### src/rtl/key_schedule_ctrl.sv
// Sequential AES-128 key schedule controller.
// Accepts a cipher key over a valid/ready handshake and expands one round key per clock
// into an internal bank. Any bank entry can then be read back by index with one cycle of latency.
module key_schedule_ctrl #(
  parameter int unsigned NB   = 128,
  parameter int unsigned WORD = 32,
  parameter int unsigned NR   = 10
) (
  input  logic          clk,
  input  logic          reset,
  input  logic [NB-1:0] KeyIn,
  input  logic          KeyValid,
  output logic          KeyReady,
  input  logic [3:0]    ReadRound,
  output logic [NB-1:0] RoundKeyOut,
  output logic          Busy,
  output logic          Done
);

  typedef enum logic [1:0] {StIdle, StExpand, StDone} state_e;

  // AES forward S-box, entry 0 in the most significant byte.
  localparam logic [2047:0] SBox = {
    128'h637c777bf26b6fc53001672bfed7ab76, 128'hca82c97dfa5947f0add4a2af9ca472c0,
    128'hb7fd9326363ff7cc34a5e5f171d83115, 128'h04c723c31896059a071280e2eb27b275,
    128'h09832c1a1b6e5aa0523bd6b329e32f84, 128'h53d100ed20fcb15b6acbbe394a4c58cf,
    128'hd0efaafb434d338545f9027f503c9fa8, 128'h51a3408f929d38f5bcb6da2110fff3d2,
    128'hcd0c13ec5f974417c4a77e3d645d1973, 128'h60814fdc222a908846eeb814de5e0bdb,
    128'he0323a0a4906245cc2d3ac629195e479, 128'he7c8376d8dd54ea96c56f4ea657aae08,
    128'hba78252e1ca6b4c6e8dd741f4bbd8b8a, 128'h703eb5664803f60e613557b986c11d9e,
    128'he1f8981169d98e949b1e87e9ce5528df, 128'h8ca1890dbfe6426841992d0fb054bb16
  };

  function automatic logic [7:0] subByte(input logic [7:0] b);
    return SBox[{~b, 3'b000} +: 8];
  endfunction

  function automatic logic [7:0] rcon(input logic [3:0] n);
    logic [7:0] r;
    r = 8'h00;
    case (n)
      4'd0:    r = 8'h01;
      4'd1:    r = 8'h02;
      4'd2:    r = 8'h04;
      4'd3:    r = 8'h08;
      4'd4:    r = 8'h10;
      4'd5:    r = 8'h20;
      4'd6:    r = 8'h40;
      4'd7:    r = 8'h80;
      4'd8:    r = 8'h1b;
      4'd9:    r = 8'h36;
      default: r = 8'h00;
    endcase
    return r;
  endfunction

  state_e          stateQ, stateD;
  logic [3:0]      roundCntQ, roundCntD;
  logic [NB-1:0]   curKeyQ, curKeyD;
  logic [NB-1:0]   bankQ [0:NR];
  logic            bankWe;
  logic [3:0]      bankWAddr;
  logic [NB-1:0]   bankWData;

  // KeyExpansion interface
  logic [NB-1:0]   roundKey;
  logic [3:0]      roundNumber;
  logic [NB-1:0]   nextRoundKey;

  assign roundKey    = curKeyQ;
  assign roundNumber = roundCntQ;

  // One AES-128 KeyExpansion step: w3 rotated, substituted and Rcon-mixed, then chained XORs.
  always_comb begin
    logic [WORD-1:0] w0, w1, w2, w3, rot, temp, n0, n1, n2, n3;
    w0   = roundKey[NB-1        -: WORD];
    w1   = roundKey[NB-1-WORD   -: WORD];
    w2   = roundKey[NB-1-2*WORD -: WORD];
    w3   = roundKey[NB-1-3*WORD -: WORD];
    rot  = {w3[23:0], w3[31:24]};
    temp = {subByte(rot[31:24]) ^ rcon(roundNumber), subByte(rot[23:16]),
            subByte(rot[15:8]), subByte(rot[7:0])};
    n0   = w0 ^ temp;
    n1   = w1 ^ n0;
    n2   = w2 ^ n1;
    n3   = w3 ^ n2;
    nextRoundKey = {n0, n1, n2, n3};
  end

  // Next-state, bank write request and status outputs.
  always_comb begin
    stateD    = stateQ;
    roundCntD = roundCntQ;
    curKeyD   = curKeyQ;
    bankWe    = 1'b0;
    bankWAddr = 4'd0;
    bankWData = nextRoundKey;
    KeyReady  = 1'b0;
    Busy      = 1'b0;
    Done      = 1'b0;
    case (stateQ)
      StIdle, StDone: begin
        KeyReady = 1'b1;
        Done     = (stateQ == StDone);
        if (KeyValid) begin
          bankWe    = 1'b1;
          bankWAddr = 4'd0;
          bankWData = KeyIn;
          curKeyD   = KeyIn;
          roundCntD = 4'd0;
          stateD    = StExpand;
        end
      end
      StExpand: begin
        Busy      = 1'b1;
        bankWe    = 1'b1;
        bankWAddr = roundCntQ + 4'd1;
        curKeyD   = nextRoundKey;
        if (roundCntQ == 4'(NR - 1)) begin
          roundCntD = 4'd0;
          stateD    = StDone;
        end else begin
          roundCntD = roundCntQ + 4'd1;
        end
      end
      default: stateD = StIdle;
    endcase
  end

  // Control state registers.
  always_ff @(posedge clk) begin
    if (reset) begin
      stateQ    <= StIdle;
      roundCntQ <= 4'd0;
      curKeyQ   <= '0;
    end else begin
      stateQ    <= stateD;
      roundCntQ <= roundCntD;
      curKeyQ   <= curKeyD;
    end
  end

  // Round key bank; reset discards any partial schedule.
  always_ff @(posedge clk) begin
    if (reset) begin
      for (int unsigned i = 0; i <= NR; i++) begin
        bankQ[i] <= '0;
      end
    end else if (bankWe) begin
      bankQ[bankWAddr] <= bankWData;
    end
  end

  // Registered read port; sees pre-write contents when reading the entry written this edge.
  always_ff @(posedge clk) begin
    if (reset) begin
      RoundKeyOut <= '0;
    end else if (ReadRound <= 4'(NR)) begin
      RoundKeyOut <= bankQ[ReadRound];
    end else begin
      RoundKeyOut <= '0;
    end
  end

endmodule

### config.mk
export PLATFORM = ihp-sg13g2
export DESIGN_NAME = key_schedule_ctrl
export DESIGN_NICKNAME = d
export VERILOG_FILES = /design/src/rtl/key_schedule_ctrl.sv
export SDC_FILE = /design/constraint.sdc
export NUM_CORES = 2
export LEC_CHECK = 0
export BUFFER_PORTS_ARGS = -buffer_cell sg13g2_buf_2
export CAP_MARGIN = 15
export CORE_AREA = 17 17 824 827
export CTS_CLUSTER_DIAMETER = 60
export DETAILED_ROUTE_END_ITERATION = 16
export DIE_AREA = 0 0 841 844
export RECOVER_POWER = 100
export SETUP_SLACK_MARGIN = 0.02
export SLEW_MARGIN = 20
export SYNTH_ARGS = -nofsm -noshare
export SYNTH_HDL_FRONTEND = slang
export SYNTH_SLANG_ARGS = --single-unit
export TNS_END_PERCENT = 50
### constraint.sdc
create_clock -name clk -period 2.42 [get_ports clk]
set_input_delay 0.121 -clock clk [delete_from_list [all_inputs] [get_ports clk]]
set_output_delay 0.121 -clock clk [all_outputs]
set_load 0.02 [all_outputs]
==> impl_metrics.py <==
metrics = {
    "synth": {
        "synthSimpleGateAreaFrac": 0.142,
        "synth_warnings": 1,
        "ys_seq_elements": 2318,
        "synth_cell_types": 41,
        "synthMuxAreaShare": 0.101,
        "synth_compound_area_frac": 0.156,
        "synth_comb_area_leader": "compound AO/OA/AOI/OAI gates",
        "synth_area_mm2": 0.227,
        "syn_avg_cell_area_um2": 17.9,
        "synth_ff_type": "dfrbpq_1",
        "synth_xor_area_frac": 0.0159,
        "synth_seq_area_share": 0.500,
        "synth_cells": 12700,
    },
    "clock_network": {
        "clk_path_buf_depth": 4,
        "cts_buffers": 396,
        "clk_pin_slew_ns": 0.03,
        "tritoncts": "built",
        "cts_num_sinks": 2318,
        "clk_latency_ns": 0.47,
        "ctsHtreeMaxLevel": 6,
        "cts-root-buf": "buf_16",
    },
    "grt": {
        "gr-total-overflow": 0,
        "grt_use_total": 0.107,
        "antenna_found_initial": 29,
        "grt_pass1_wl_mm": 887,
        "grt_pass1_vias": 109000,
        "grt_max_degree": 9,
    },
    "floorplanning": {
        "num_tap_cells": 0,
        "pin_count": 266,
        "initial_core_util": 0.350,
        "row_count": 213,
        "die_h_um": 844,
        "die_w_um": 841,
        "dieArea_mm2": 0.710,
        "coreArea_mm2": 0.649,
    },
    "timing": {
        "fmax_ghz": 0.404,
        "setup_slack_ns": -0.0573,
        "whs_ns": 0.178,
        "fin_crit_sh": 1.02,
        "min_period_ns": 2.48,
        "rsz0062_at_grt": "yes",
        "timing.slew.headroom": 0.753,
        "skew_ns": 0.0252,
        "drv_fanout": 2,
        "slew_viol_final": 0,
        "tightest_slew_ns": 0.620,
        "hold_viol": 0,
        "finalSetupViolCount": 64,
    },
    "placed_design": {
        "gp_congestion": 0.632,
        "place_inst": 16500,
        "hpwl_mm": 491,
        "io_buffers": 265,
        "placed_area_mm2": 0.258,
    },
    "power": {
        "peakVddDrop_v": 0.0405,
        "p_leak_nw": 24800,
        "powerDensity_mw_per_mm2": 574,
        "power_mw": 163,
    },
    "layout": {
        "mostFrequentLayoutCells": "2593 x o21ai_1, 2318 x tiehi, 2294 x dfrbpq_1, 2135 x buf_1, 1280 x nand2_1",
        "syn_to_final_growth_pct": 24.9,
        "final_area_mm2": 0.283,
        "nets": 17300,
        "drive_gt1_frac": 0.116,
        "final_cells": 17300,
        "layout_commonest_cell": "o21ai_1",
        "fill_cells": 38000,
    },
    "outcome": {
        "status": "finished, violations left",
        "violations": "fanout limit, setup timing",
    },
    "detailed_routing": {
        "drtIter0Drc": 9211,
        "avgRoutedWirePerCell_um": 36.0,
        "drc": 0,
        "dr_total_vias": 111000,
        "routed_wl_mm": 622,
        "postRouteAntennaNets": 0,
        "avgViaCountPerCell": 6.40,
        "firstDrtPassIters": 5,
    },
    "min_path": {
        "hp-class": "in2reg",
    },
    "worst_setup_path": {
        "worstSetupStartpointType": "flip-flop",
        "cp-end-kind": "flip-flop",
        "critical_path_class": "reg2reg",
        "crit_arrival_ns": 2.80,
        "critPathMaxFanout": 8,
        "critPathRequiredTime_ns": 2.74,
    },
    "flow_run": {
        "maxCapViolCount": 0,
    },
}
-- flip-flops by register name, summed over array words and instances, names as in the netlist, named ones only --
| register | flops |
|---|---|
| roundCntQ | 4 |
| curKeyQ | 128 |
| bankQ | 2048 |
| stateQ | 2 |
| RoundKeyOut | 128 |
-- what timing repair did --
| action | CTS | global route |
|---|---|---|
| setup endpoints to repair | 874 | 1670 |
| hold endpoints to repair | 348 | 1 |
| hold buffers | 109 | 1 |
| pin swaps | 56 | 174 |
| resized for setup | 111 | 333 |
| setup buffers | 42 | 121 |
-- synth_stat cells (15+ instances only) --
| cell | instances | area [um2] |
|---|---|---|
| a221oi_1 | 167 | 2420 |
| nor2_1 | 473 | 3430 |
| buf_1 | 896 | 6500 |
| nand3b_1 | 30 | 381 |
| xor2_1 | 74 | 1070 |
| nor3_1 | 92 | 835 |
| buf_2 | 375 | 3400 |
| nand4_1 | 45 | 490 |
| mux4_1 | 515 | 19600 |
| nand2_1 | 1291 | 9370 |
| nor2b_1 | 122 | 1110 |
| a22oi_1 | 181 | 1960 |
| or2_1 | 62 | 562 |
| mux2_1 | 176 | 3190 |
| inv_1 | 41 | 223 |
| nand2b_1 | 256 | 2320 |
| xnor2_1 | 174 | 2530 |
| buf_16 | 17 | 771 |
| o21ai_1 | 2593 | 23500 |
| inv_2 | 15 | 109 |
| or3_1 | 16 | 203 |
| a21oi_1 | 721 | 6540 |
| a21o_1 | 81 | 1030 |
| nand3_1 | 1250 | 11300 |
| buf_4 | 286 | 4150 |
| nor4_1 | 36 | 392 |
| buf_8 | 174 | 4100 |
| and2_1 | 111 | 1010 |
| dfrbpq_1 | 2318 | 114000 |
-- critical path: stages, from the launching register on --
cell      delay, ns
dfrbpq_2       0.20
buf_8          0.09
buf_1          0.08
buf_8          0.09
nand2b_2       0.17
a21oi_2        0.10
o21ai_1        0.07
or3_1          0.19
a221oi_1       0.22
or3_1          0.21
nand2_2        0.14
xnor2_1        0.23
a21o_2         0.23
buf_8          0.10
buf_8          0.08
o21ai_1        0.10
-- logic make-up (layout without fill, tap and decap cells) --
family	count (synthesis)	after routing
compound gates	3746	3746
other cells	1	2324
simple gates	3843	3843
flops	2318	2318
mux	691	691
xor+xnor	248	248
buf+inv	1806	4127
-- per-stage QoR --
step	worst slack, ns	TNS [ns]	utilization
global route	-0.139	-40.32	0.437
finish	-0.0573	-0.801	0.437
detailed placement	-0.310	-47.97	0.397
global placement	-0.227	-34.61	0.397
floorplan	0.480	0	-
CTS	0.0208	0	0.433
-- per-layer routing --
layer,vias to the layer above,wire length (um),share of wire,global-route usage
Metal4,634,43800,0.070,0.0108
Metal3,5047,285000,0.46,0.183
Metal1,54000,-,-,-
Metal5,-,9700,0.016,0.00429
Metal2,51000,284000,0.46,0.236
-- area by class of cell --
cell class	count	area, um2	area share
sequential	2318	114000	0.401
multi-input combinational	8528	94800	0.334
timing repair buffer	3544	37400	0.132
clock buffer	442	19800	0.0699
tie	2318	16800	0.0594
clock inverter	83	570	0.00201
inverter	58	370	0.00131
antenna	6	32.7	0.000115
-- where the power goes --
group	switching, mW	internal [mW]
combinational	35.0	29.2
sequential	1.85	57.4
clock	13.0	26.3
-- final timing paths --
| check | startpoint | endpoint | slack, ns | cells after the start |
|---|---|---|---|---|
| setup / recovery | curKeyQ[19]$_SDFFE_PP0P_ | bankQ[7][95]$_SDFFCE_PN0P_ | -0.06 | 15 |
| hold / removal | KeyIn[108] | curKeyQ[108]$_SDFFE_PP0P_ | 0.18 | 6 |
| setup reg to reg | curKeyQ[19]$_SDFFE_PP0P_ | bankQ[7][95]$_SDFFCE_PN0P_ | -0.06 | 15 |
| hold reg to reg | bankQ[13][42]$_DFFE_PP_ | bankQ[13][42]$_DFFE_PP_ | 0.28 | 2 |
(Power assumes the default switching activity.)
